`src/rtl/alu_pkg.sv`:
```
// alu_pkg
// Shared types and encodings for the ALU execution unit: the decoded
// operation enum, the one-hot func codes, the ALUOp encodings coming from
// the main control unit, and the execution FSM state enum.
package alu_pkg;

  typedef enum logic [2:0] {
    NOTHING = 3'd0,
    ADD     = 3'd1,
    SUB     = 3'd2,
    AND     = 3'd3,
    OR      = 3'd4,
    SLT     = 3'd5,
    MUL     = 3'd6
  } alu_op_e;

  // One-hot func field codes
  localparam logic [5:0] ADD_FUNC = 6'b000001;
  localparam logic [5:0] SUB_FUNC = 6'b000010;
  localparam logic [5:0] AND_FUNC = 6'b000100;
  localparam logic [5:0] OR_FUNC  = 6'b001000;
  localparam logic [5:0] SLT_FUNC = 6'b010000;
  localparam logic [5:0] MUL_FUNC = 6'b100000;

  // ALUOp encodings from the main control unit
  localparam logic [1:0] ALUOP_ADD  = 2'b00;
  localparam logic [1:0] ALUOP_SUB  = 2'b01;
  localparam logic [1:0] ALUOP_SLT  = 2'b10;
  localparam logic [1:0] ALUOP_FUNC = 2'b11;

  typedef enum logic {
    IDLE    = 1'b0,
    MUL_RUN = 1'b1
  } state_e;

endpackage

```
`src/rtl/alu_decode.sv`:
```
// alu_decode
// Purely combinational operation decode. Turns the ALUOp field and the
// one-hot func field into a decoded operation and an illegal flag.
// Ports:
//   alu_op_i   in   2  ALUOp from main control
//   func_i     in   6  one-hot func field
//   op_o       out  3  decoded operation (alu_op_e)
//   illegal_o  out  1  unlisted func, or mul while multiply is disabled
module alu_decode
  import alu_pkg::*;
#(
  parameter bit MUL_EN = 1'b1
) (
  input  logic [1:0] alu_op_i,
  input  logic [5:0] func_i,
  output alu_op_e    op_o,
  output logic       illegal_o
);

  // An illegal code decodes to NOTHING so the datapath yields a zero result.
  always_comb begin
    op_o      = NOTHING;
    illegal_o = 1'b0;
    case (alu_op_i)
      ALUOP_ADD: op_o = ADD;
      ALUOP_SUB: op_o = SUB;
      ALUOP_SLT: op_o = SLT;
      default: begin
        case (func_i)
          ADD_FUNC: op_o = ADD;
          SUB_FUNC: op_o = SUB;
          AND_FUNC: op_o = AND;
          OR_FUNC:  op_o = OR;
          SLT_FUNC: op_o = SLT;
          MUL_FUNC: begin
            if (MUL_EN) op_o = MUL;
            else        illegal_o = 1'b1;
          end
          default:  illegal_o = 1'b1;
        endcase
      end
    endcase
  end

endmodule

```
`src/rtl/alu_exec_unit.sv`:
```
// alu_exec_unit
// Handshaked ALU execution stage between decode and writeback. Single-cycle
// operations register their result one cycle after accept; MUL runs an
// iterative shift-and-add over WIDTH cycles. WIDTH must be at least 4.
// Ports:
//   clk        in   1      clock, rising edge
//   rst        in   1      synchronous active-high reset
//   in_valid   in   1      operands and opcode valid
//   in_ready   out  1      unit accepts this cycle
//   alu_op     in   2      ALUOp (00 add, 01 sub, 10 slt, 11 decode func)
//   func       in   6      one-hot func field
//   a, b       in   WIDTH  operands
//   out_valid  out  1      result valid
//   out_ready  in   1      consumer accepts result
//   result     out  WIDTH  result
//   zero       out  1      result == 0
//   illegal    out  1      illegal operation was accepted
module alu_exec_unit
  import alu_pkg::*;
#(
  parameter int WIDTH  = 32,
  parameter int MUL_EN = 1
) (
  input  logic             clk,
  input  logic             rst,
  input  logic             in_valid,
  output logic             in_ready,
  input  logic [1:0]       alu_op,
  input  logic [5:0]       func,
  input  logic [WIDTH-1:0] a,
  input  logic [WIDTH-1:0] b,
  output logic             out_valid,
  input  logic             out_ready,
  output logic [WIDTH-1:0] result,
  output logic             zero,
  output logic             illegal
);

  localparam int CW = $clog2(WIDTH + 1);

  state_e           state_q, state_d;
  logic [CW-1:0]    count_q, count_d;
  logic [WIDTH-1:0] mcand_q, mcand_d;
  logic [WIDTH-1:0] mplier_q, mplier_d;
  logic [WIDTH-1:0] acc_q, acc_d;
  logic [WIDTH-1:0] result_q, result_d;
  logic             zero_q, zero_d;
  logic             illegal_q, illegal_d;
  logic             outValid_q, outValid_d;

  alu_op_e          decOp;
  logic             decIllegal;
  logic [WIDTH-1:0] aluResult;
  logic [WIDTH-1:0] accStep;
  logic             accept;

  alu_decode #(
    .MUL_EN (MUL_EN != 0)
  ) u_decode (
    .alu_op_i  (alu_op),
    .func_i    (func),
    .op_o      (decOp),
    .illegal_o (decIllegal)
  );

  // A new op may enter only when idle and the output slot is free or
  // being drained this very cycle.
  assign in_ready  = (state_q == IDLE) && (!outValid_q || out_ready);
  assign accept    = in_valid && in_ready;

  assign out_valid = outValid_q;
  assign result    = result_q;
  assign zero      = zero_q;
  assign illegal   = illegal_q;

  // Single-cycle datapath; NOTHING (illegal) and MUL fall through to zero.
  always_comb begin
    aluResult = '0;
    case (decOp)
      ADD:     aluResult = a + b;
      SUB:     aluResult = a - b;
      AND:     aluResult = a & b;
      OR:      aluResult = a | b;
      SLT:     aluResult = {{(WIDTH-1){1'b0}}, ($signed(a) < $signed(b))};
      default: aluResult = '0;
    endcase
  end

  // One shift-and-add step of the multiplier.
  assign accStep = acc_q + (mplier_q[0] ? mcand_q : '0);

  // Next-state logic for the FSM, multiplier datapath and output register.
  // The drain clear comes first so that a same-cycle accept or MUL
  // completion overrides it and keeps out_valid high.
  always_comb begin
    state_d    = state_q;
    count_d    = count_q;
    mcand_d    = mcand_q;
    mplier_d   = mplier_q;
    acc_d      = acc_q;
    result_d   = result_q;
    zero_d     = zero_q;
    illegal_d  = illegal_q;
    outValid_d = outValid_q;

    if (outValid_q && out_ready) outValid_d = 1'b0;

    case (state_q)
      IDLE: begin
        if (accept) begin
          if (decOp == MUL) begin
            state_d  = MUL_RUN;
            mcand_d  = a;
            mplier_d = b;
            acc_d    = '0;
            count_d  = CW'(WIDTH);
          end else begin
            result_d   = aluResult;
            zero_d     = (aluResult == '0);
            illegal_d  = decIllegal;
            outValid_d = 1'b1;
          end
        end
      end
      MUL_RUN: begin
        acc_d    = accStep;
        mcand_d  = mcand_q << 1;
        mplier_d = mplier_q >> 1;
        count_d  = count_q - CW'(1);
        // Last iteration: the product is complete including this step.
        if (count_q == CW'(1)) begin
          state_d    = IDLE;
          result_d   = accStep;
          zero_d     = (accStep == '0);
          illegal_d  = 1'b0;
          outValid_d = 1'b1;
        end
      end
      default: state_d = IDLE;
    endcase
  end

  // State registers with synchronous reset; a reset discards any partial
  // product and any held result.
  always_ff @(posedge clk) begin
    if (rst) begin
      state_q    <= IDLE;
      count_q    <= '0;
      mcand_q    <= '0;
      mplier_q   <= '0;
      acc_q      <= '0;
      result_q   <= '0;
      zero_q     <= 1'b0;
      illegal_q  <= 1'b0;
      outValid_q <= 1'b0;
    end else begin
      state_q    <= state_d;
      count_q    <= count_d;
      mcand_q    <= mcand_d;
      mplier_q   <= mplier_d;
      acc_q      <= acc_d;
      result_q   <= result_d;
      zero_q     <= zero_d;
      illegal_q  <= illegal_d;
      outValid_q <= outValid_d;
    end
  end

endmodule

```
`config.mk`:
```
export PLATFORM = asap7
export DESIGN_NAME = alu_exec_unit
export DESIGN_NICKNAME = d
export VERILOG_FILES = /design/src/rtl/alu_pkg.sv /design/src/rtl/alu_decode.sv /design/src/rtl/alu_exec_unit.sv
export SDC_FILE = /design/constraint.sdc
export NUM_CORES = 1
export LEC_CHECK = 0
export BUFFER_PORTS_ARGS = -buffer_cell BUFx2_ASAP7_75t_R
export CAP_MARGIN = 0
export CORE_ASPECT_RATIO = 1.75
export CORE_UTILIZATION = 45
export CORNER = BC
export DETAILED_ROUTE_END_ITERATION = 10
export PLACE_DENSITY = 0.75
export SYNTH_ARGS = -nofsm -noshare
export SYNTH_HDL_FRONTEND = slang
export SYNTH_SLANG_ARGS = --single-unit
```
`constraint.sdc`:
```
# times in ps, capacitances in fF
create_clock -name clk -period 760 [get_ports clk]
set_input_delay 76 -clock clk [delete_from_list [all_inputs] [get_ports clk]]
set_output_delay 76 -clock clk [all_outputs]
set_load 0.5 [all_outputs]
```
==> results.json, run 1 <==
{
  "outcome": "finished, final reports clean",
  "drive_above_1_share": 0.431,
  "cp_slowest_cell": "INVx1",
  "fin_cells": 2174,
  "worstSetupStartpoint": "mplier_q[0]",
  "gr-total-overflow": 0,
  "path_cells": "BUFx6f -> INVx1 -> AND3x1 -> AOI21x1 -> OR4x1 -> AND3x1 -> XNOR2x2 -> AND2x2 -> AND5x1 -> AND5x1 -> AND5x1 -> AND5x1 -> AO221x2",
  "leakagePower_nw": 164,
  "finalMaxSlewViolations": 0,
  "peakVddDrop_mv": 2.50,
  "synth.distinct_cells": 47,
  "dp_hpwl_mm": 4.69,
  "period_needed_ps": 530,
  "seq_area_um2": 40.3,
  "ys_ff_latch": 138,
  "final_area_um2": 240,
  "final_util": 0.476,
  "routed_wl_mm": 6.13,
  "row_count": 110,
  "postCtsResizedCells": 0,
  "coreArea_um2": 505,
  "fin_worst_skew_ps": 8.03,
  "critPathBufInv": 2,
  "critPathMaxStageDelay_ps": 98,
  "rsz0062_at_grt": "no",
  "min_path_type": "in -> reg",
  "tightest_slew_ps": 316,
  "die_w_um": 19.1,
  "finalSetupTns_ps": 0,
  "clock.fmax_mhz": 1890,
  "ant_nets": 0,
  "worstPathArrival_ps": 579,
  "gp_congestion": 0.655,
  "endpoint_kind": "register",
  "grt_pass1_vias": 16859,
  "cts_buffers": 17,
  "dpl_cell_area_um2": 233,
  "seq_area_frac_synth": 0.176,
  "cp_max_fo": 98,
  "route.detailed.drc": 0,
  "timing.rr.start": "mplier_q[0]",
  "cp_common_cell": "AND5x1",
  "mostFrequentLayoutCell": "NOR2x1",
  "r2r_cells": 13,
  "cts.sinks": 138,
  "grt_pass1_wl_mm": 9.07,
  "synthFlopType": "DFFHQNx1",
  "postCtsSetupBuffers": 0,
  "io_pins": 112,
  "cts_buffer_depth": 2,
  "async_flop_share": 0,
  "worst_r2r_endpoint": "zero",
  "initial_core_util": 0.453,
  "finalNetCount": 2020,
  "cp-start-kind": "register",
  "firstDrtPassIters": 4,
  "ys_warn_count": 1,
  "clk_latency_ps": 63,
  "hold_buffers": 0,
  "grtUsageTotal": 0.120,
  "rrSetupSlack_ps": 230,
  "final_cell_mix": "NOR2x1 (178), INVx1 (157), OA21x2 (152), AND2x2 (139), DFFHQNx1 (136)",
  "slew_headroom": 0.0140,
  "crit_required_ps": 809,
  "fillers": 2550,
  "synth.avg_cell_area_um2": 0.117,
  "drt_iter0_markers": 494,
  "diodes": 0,
  "dp.cells": 2142,
  "multi_input_area_um2": 170,
  "clkTransAtPathRegs_ps": 11,
  "cp_top_family": "simple AND/OR/NAND/NOR gates",
  "cts_tree": "built",
  "cap_violations": 0,
  "path_class": "reg -> reg",
  "synth.cell_area_um2": 229,
  "wire_per_inst_um": 2.82,
  "vias_per_cell": 8.47,
  "final_hold_viol_count": 0,
  "critical_path.endpoint": "zero",
  "via_count": 18408,
  "cts-root-buf": "BUFx8",
  "htreeDepth": 4,
  "pwr_density_cell_nw_per_um2": 4030,
  "p_total_mw": 0.968,
  "whs_ps": 37.9,
  "area_growth_pct": 4.96,
  "syn_inst": 1954,
  "setup_viol": 0,
  "fin_crit_sh": 0.697,
  "cp_num_cells": 13,
  "syn-num-nets": 2033,
  "die_h_um": 31.8,
  "pre_cts_ws_ps": 255,
  "grt_max_degree": 99,
  "dieArea_um2": 607,
  "io_buffers": 111,
  "setup_ws_ps": 230
}
-- layout make-up --
cell class	instances	share of cell area
clock buffer	25	0.0292
clock inverter	7	0.00243
inverter	158	0.0288
multi-input combinational	1502	0.707
sequential	138	0.167
tap	220	0.0267
timing repair buffer	124	0.0387
-- report_power, final --
group          internal (mW)  switching, mW
combinational          0.124          0.149
sequential             0.283        0.00338
clock                  0.269          0.140
total                  0.675          0.292
-- worst register-to-register path, stage by stage, from the launching register on --
cell      delay, ps
DFFHQNx2         44
BUFx6f           27
INVx1           155
AND3x1           37
AOI21x1          11
OR4x1            36
AND3x1           18
XNOR2x2          24
AND2x2           16
AND5x1           31
AND5x1           31
AND5x1           31
AND5x1           34
AO221x2          24
-- metal layers --
metal / track usage / vias up / routed length [um]
M7: 0 / - / 0
M5: 0.0507 / 2 / 355
M1: - / 6867 / -
M2: 0.224 / 10051 / 1860
M4: 0.0246 / 235 / 569
M3: 0.279 / 1253 / 3340
M6: 0 / 0 / 0
-- cell families (layout without fill, tap and decap cells) --
family                     count (synthesis)  after routing  synth area share
buffers and inverters                    314            314            0.0826
AOI/OAI and AO/OA                        628            628             0.340
DFF                                      138            138             0.176
adders and majority gates                 72             72            0.0422
and+or+nand+nor                          670            670             0.267
xor gates and xnor gates                 132            132            0.0925
-- cell usage after synthesis, types with 2 or more instances --
library cell / number / area share
AO33x2: 3 / 0.0019
AND5x1: 14 / 0.0071
XNOR2x2: 91 / 0.064
OA222x2: 2 / 0.0015
NOR2x1: 178 / 0.068
DFFHQNx1: 138 / 0.18
XOR2x2: 40 / 0.028
INVx1: 158 / 0.030
FAx1: 3 / 0.0027
AO31x2: 17 / 0.017
NAND2x1: 68 / 0.026
AO211x2: 10 / 0.010
AO222x2: 4 / 0.0031
AOI221x1: 16 / 0.014
OR4x1: 24 / 0.011
BUFx6f: 2 / 0.0013
OR3x1: 68 / 0.026
OR2x2: 70 / 0.027
AO221x1: 14 / 0.0089
OA31x2: 4 / 0.0038
MAJx2: 69 / 0.040
BUFx3: 9 / 0.0034
BUFx2: 140 / 0.045
AND3x1: 60 / 0.023
OAI21x1: 30 / 0.015
AO32x1: 18 / 0.0092
AND4x1: 19 / 0.0085
AOI22x1: 23 / 0.015
AOI21x1: 48 / 0.024
AO22x1: 21 / 0.012
BUFx4f: 4 / 0.0020
OA22x2: 44 / 0.028
NOR3x1: 9 / 0.0063
AOI211x1: 36 / 0.027
NAND3x1: 5 / 0.0035
AO21x1: 134 / 0.051
OAI22x1: 15 / 0.0095
OA21x2: 152 / 0.068
OA211x2: 35 / 0.018
OR5x1: 14 / 0.0071
AND2x2: 139 / 0.053
-- registers in the layout, summed over array words and instances (netlist names) --
register	count
acc_q	32
count_q	6
illegal	1
mcand_q	32
mplier_q	32
out_valid	1
result	32
state_q	1
zero	1
-- how the worst min path moves through the flow --
stage / slack [ps] / startpoint / to / cells past startpoint
after CTS: 36 / out_ready / out_valid / 3
after floorplan: 39 / result[16] / result[16] / 1
after global placement: 40 / result[24] / result[24] / 1
after detailed placement: 40 / result[26] / result[26] / 1
final: 38 / out_ready / out_valid / 3
after global routing: 35 / out_ready / out_valid / 3
No activity file was read; power rests on OpenSTA's default activity.
==> inputs of run 2 (changes only) <==
--- a/config.mk
+++ b/config.mk
@@ -11,7 +11,7 @@
 export CORE_UTILIZATION = 45
 export CORNER = BC
 export DETAILED_ROUTE_END_ITERATION = 10
-export PLACE_DENSITY = 0.75
+export PLACE_DENSITY = 0.77
 export SYNTH_ARGS = -nofsm -noshare
 export SYNTH_HDL_FRONTEND = slang
 export SYNTH_SLANG_ARGS = --single-unit
==> constraint.sdc (replaced) <==
# times in ps, capacitances in fF
create_clock -name clk -period 430 [get_ports clk]
set_input_delay 43 -clock clk [delete_from_list [all_inputs] [get_ports clk]]
set_output_delay 43 -clock clk [all_outputs]
set_load 0.5 [all_outputs]
==> results.json, run 2 (synthesized netlist as in run 1, its figures left out) <==
{
  "cp_common_cell": "AND5x1",
  "seq_area_um2": 40.3,
  "dr_wl_m4_um": 574,
  "area_growth_pct": 10.2,
  "routed_wl_mm": 6.11,
  "p_clk_frac": 0.422,
  "rsz0062_at_grt": "no",
  "io_buffers": 111,
  "cts-root-buf": "BUFx8",
  "slew_headroom": 0.482,
  "grt_pass1_wl_mm": 9.18,
  "finalMaxSlewViolations": 0,
  "cap_violations": 0,
  "cts.sinks": 138,
  "ant_nets": 0,
  "min_path_type": "in -> reg",
  "gp_congestion": 0.646,
  "peakVddDrop_mv": 4.61,
  "io_pins": 112,
  "seqPwrFrac": 0.287,
  "cp-start-kind": "register",
  "path_cells": "BUFx6f -> BUFx3 -> OR5x1 -> AO33x2 -> OR3x1 -> AO31x2 -> NAND2x2 -> BUFx3 -> AND4x1 -> OR5x1 -> AND5x1 -> AND5x1 -> AND5x1 -> AO221x2",
  "p_int_mw": 1.23,
  "m3_usage": 0.284,
  "postCtsSetupBuffers": 0,
  "cts_tree": "built",
  "row_count": 110,
  "rrSetupSlack_ps": 13,
  "firstDrtPassIters": 4,
  "period_needed_ps": 417,
  "crit_required_ps": 480,
  "dp_hpwl_mm": 4.79,
  "cts_buffer_depth": 2,
  "finalNetCount": 2140,
  "fin_crit_sh": 0.970,
  "htreeDepth": 4,
  "dieArea_um2": 607,
  "clkTransAtPathRegs_ps": 10,
  "use_m4": 0.0254,
  "pwr_density_cell_nw_per_um2": 6980,
  "diodes": 0,
  "cts_buffers": 17,
  "gr-total-overflow": 0,
  "m2_length_mm": 1.82,
  "m3_length_mm": 3.37,
  "cp_max_fo": 21,
  "fin_worst_skew_ps": 9.12,
  "clock.fmax_mhz": 2400,
  "drt_iter0_markers": 377,
  "m2_usage": 0.221,
  "path_class": "reg -> reg",
  "tightest_slew_ps": 166,
  "critPathMaxStageDelay_ps": 50,
  "die_w_um": 19.1,
  "worstPathArrival_ps": 466,
  "whs_ps": 2.94,
  "final_hold_viol_count": 0,
  "outcome": "finished, final reports clean",
  "setup_viol": 0,
  "vias_per_cell": 8.14,
  "grt_busiest_layer": "M3",
  "finalSetupTns_ps": 0,
  "postCtsResizedCells": 0,
  "fillers": 2536,
  "wire_per_inst_um": 2.66,
  "grt_pass1_vias": 17592,
  "p_sw_mw": 0.535,
  "initial_core_util": 0.453,
  "mostFrequentLayoutCell": "NOR2x1",
  "hold_buffers": 0,
  "netSwitchingFraction": 0.304,
  "comb_power_share": 0.291,
  "leakagePower_nw": 177,
  "drive_above_1_share": 0.464,
  "grt_max_degree": 100,
  "coreArea_um2": 505,
  "die_h_um": 31.8,
  "cp_slowest_cell": "DFFHQNx2",
  "route.detailed.drc": 0,
  "final_area_um2": 252,
  "multi_input_area_um2": 170,
  "dpl_cell_area_um2": 244,
  "endpoint_kind": "register",
  "via_count": 18659,
  "clk_latency_ps": 65,
  "grtUsageTotal": 0.120,
  "final_cell_mix": "NOR2x1 (178), INVx1 (157), OA21x2 (152), AND2x2 (139), DFFHQNx1 (136)"
}
## run 2: power by group through the flow
stage | registers (mW) | clock network [mW] | logic, mW
2_1_floorplan | 0.519 | 0 | 0.395
3_3_place_gp | 0.520 | 0 | 0.500
3_5_place_dp | 0.520 | 0 | 0.504
4_1_cts | 0.506 | 0.748 | 0.506
5_1_grt | 0.506 | 0.763 | 0.527
6_report | 0.506 | 0.743 | 0.512
## run 2: layer usage
layer / part of all wire / up-vias
M6: 0.0041 / 6
M3: 0.55 / 1169
M1: - / 7105
M7: 0.0021 / -
M2: 0.30 / 10160
M4: 0.094 / 205
M5: 0.050 / 14
## run 2: through the flow
| step | utilization | std cells | power [mW] | setup WS (ps) |
|---|---|---|---|---|
| 2_1_floorplan | - | 1954 | 0.914 | -27.8 |
| 3_3_place_gp | 0.483 | 2261 | 1.02 | -4.08 |
| 3_5_place_dp | 0.483 | 2261 | 1.02 | -8.42 |
| 4_1_cts | 0.499 | 2292 | 1.76 | 12.0 |
| 5_1_grt | 0.500 | 2293 | 1.80 | 4.25 |
| 6_report | 0.500 | 2293 | 1.76 | 13.1 |
## run 2: worst max-delay path: cells and delay by family, from the launching register on
| family | cells | cell delay (ps) |
|---|---|---|
| buffers and inverters | 3 | 64 |
| and+or+nand+nor | 8 | 200 |
| AOI/OAI and AO/OA | 3 | 80 |
| DFF | 1 | 50 |
## run 2: cell type report
| cell class | count | share of cell area |
|---|---|---|
| multi-input cells | 1502 | 0.673 |
| clock inverters | 9 | 0.00422 |
| flip-flops and latches | 138 | 0.160 |
| repair buffers | 244 | 0.0826 |
| inverters | 158 | 0.0274 |
| well taps | 220 | 0.0254 |
| clock buffers | 22 | 0.0274 |
## run 2: worst paths after layout
check,start,end,cells past startpoint
worst min register to register,result[25],result[25],1
worst max-delay path,mplier_q[0],zero,14
worst max register to register,mplier_q[0],zero,14
worst min-delay path,out_ready,out_valid,3
==> inputs of run 3 (changes only) <==
==> constraint.sdc (replaced) <==
# times in ps, capacitances in fF
create_clock -name clk -period 430 [get_ports clk]
set_input_delay 107.5 -clock clk [delete_from_list [all_inputs] [get_ports clk]]
set_output_delay 107.5 -clock clk [all_outputs]
set_load 0.5 [all_outputs]
==> results.json, run 3 (synthesized netlist as in run 1, its figures left out) <==
{
  "outcome": "finished, final reports clean",
  "area_growth_pct": 16.1,
  "cts_buffer_depth": 2,
  "clk_latency_ps": 63,
  "rsz0062_at_grt": "no",
  "gr-total-overflow": 0,
  "worstHoldStart": "result[26]",
  "cts-root-buf": "BUFx8",
  "via_count": 19339,
  "dpl_cell_area_um2": 255,
  "worstPathArrival_ps": 477,
  "final_cell_mix": "BUFx3 (233), NOR2x1 (175), INVx1 (152), OA21x2 (152), AND2x2 (139)",
  "p_int_mw": 1.34,
  "final_util": 0.526,
  "finalSetupTns_ps": 0,
  "final_area_um2": 266,
  "p_clk_frac": 0.436,
  "dieArea_um2": 607,
  "p_sw_mw": 0.548,
  "mostFrequentLayoutCell": "BUFx3",
  "dr_wl_m4_um": 598,
  "row_count": 110,
  "wire_per_inst_um": 2.56,
  "top_layer_used": "M7",
  "timing.rr.start": "mplier_q[0]",
  "gp_congestion": 0.641,
  "m3_length_mm": 3.44,
  "final_hold_viol_count": 0,
  "dp_hpwl_mm": 4.88,
  "cts_tree": "built",
  "initial_core_util": 0.453,
  "pwr_density_cell_nw_per_um2": 7100,
  "grt_pass1_wl_mm": 9.35,
  "r2r_cells": 13,
  "cp_max_fo": 19,
  "slew_headroom": 0.360,
  "finalNetCount": 2266,
  "route.detailed.drc": 0,
  "endpoint_kind": "register",
  "min_path_type": "reg -> reg",
  "firstDrtPassIters": 4,
  "cts_buffers": 17,
  "cp-start-kind": "register",
  "die_w_um": 19.1,
  "cts.sinks": 138,
  "diodes": 0,
  "p_total_mw": 1.89,
  "whs_ps": 40.7,
  "fin_crit_sh": 0.995,
  "grt_max_degree": 100,
  "grt_pass1_vias": 18173,
  "cap_violations": 0,
  "htreeDepth": 4,
  "leakagePower_nw": 191,
  "hold_depth": 1,
  "grtUsageTotal": 0.122,
  "fin_worst_skew_ps": 6.59,
  "ant_nets": 0,
  "setup_viol": 0,
  "die_h_um": 31.8,
  "clock.fmax_mhz": 2340,
  "m2_length_mm": 1.80,
  "path_class": "reg -> reg",
  "tightest_slew_ps": 205,
  "whs_endpoint": "result[26]",
  "period_needed_ps": 428,
  "clkTransAtPathRegs_ps": 12,
  "drive_above_1_share": 0.500,
  "drt_iter0_markers": 409,
  "finalMaxSlewViolations": 0,
  "peakVddDrop_mv": 4.06,
  "io_buffers": 111,
  "seqPwrFrac": 0.268,
  "comb_power_share": 0.297,
  "routed_wl_mm": 6.19,
  "vias_per_cell": 7.99,
  "rrSetupSlack_ps": 2,
  "io_pins": 112,
  "netSwitchingFraction": 0.290,
  "crit_required_ps": 480,
  "worst_r2r_endpoint": "zero",
  "coreArea_um2": 505
}
[run 3: cell count changes in the layout (fill, tap and decap cells not counted), sizes merged]
cell	before	now
INV	166	163
BUF	266	396
[run 3: power groups by stage]
stage / Combinational, mW / Sequential, mW / Clock (mW)
floorplan: 0.401 / 0.519 / 0
global placement: 0.546 / 0.520 / 0
detailed placement: 0.551 / 0.520 / 0
CTS: 0.555 / 0.506 / 0.825
global route: 0.576 / 0.505 / 0.841
finish: 0.560 / 0.505 / 0.823
[run 3: cell type report]
type / instances / area [um2]
Fill cell: 2484 / 239
Sequential cell: 138 / 40.3
Clock inverter: 6 / 0.802
Multi-Input combinational cell: 1502 / 170
Tap cell: 220 / 6.42
Inverter: 158 / 7.03
Clock buffer: 26 / 8.15
Timing Repair Buffer: 370 / 33.0
[run 3: through the flow]
step	cells	setup slack, ps
global route	2420	0.469
finish	2420	2.16
floorplan	1954	-44.9
detailed placement	2377	-69.6
global placement	2377	-65.6
CTS	2416	0.518
[run 3: critical path: stages (launching register included)]
cell	delay, ps
DFFHQNx2	53
BUFx24	26
OA21x2	23
OR4x1	29
OR5x1	39
AND2x4	20
OA21x2	18
XNOR2x2	22
AND5x1	27
AND5x1	31
AND5x1	32
AND5x1	29
AND5x2	32
AO221x2	21
[run 3: what timing repair did]
action / CTS / global route
setup endpoints to repair: 1 / 1
pin swaps: 10 / 10
gates resized for setup: 0 / 2
gates cloned: 0 / 1
setup buffers: 7 / 2
hold buffers: 0 / 0
[run 3: how the worst max path moves through the flow]
stage	cells after the start	startpoint	slack, ps	to
2_1_floorplan	18	a[5]	-45	zero
3_3_place_gp	19	b[2]	-66	zero
3_5_place_dp	19	b[2]	-70	zero
4_1_cts	14	mplier_q[0]	0.5	zero
5_1_grt	19	b[13]	0.5	zero
6_report	13	mplier_q[0]	2	zero
[run 3: per-layer routing]
metal  vias to the layer above  GRT usage
M6                           4          0
M1                        7360          -
M5                           4     0.0503
M4                         210     0.0213
M3                        1260      0.288
M2                       10501      0.224
M7                           -    0.00111
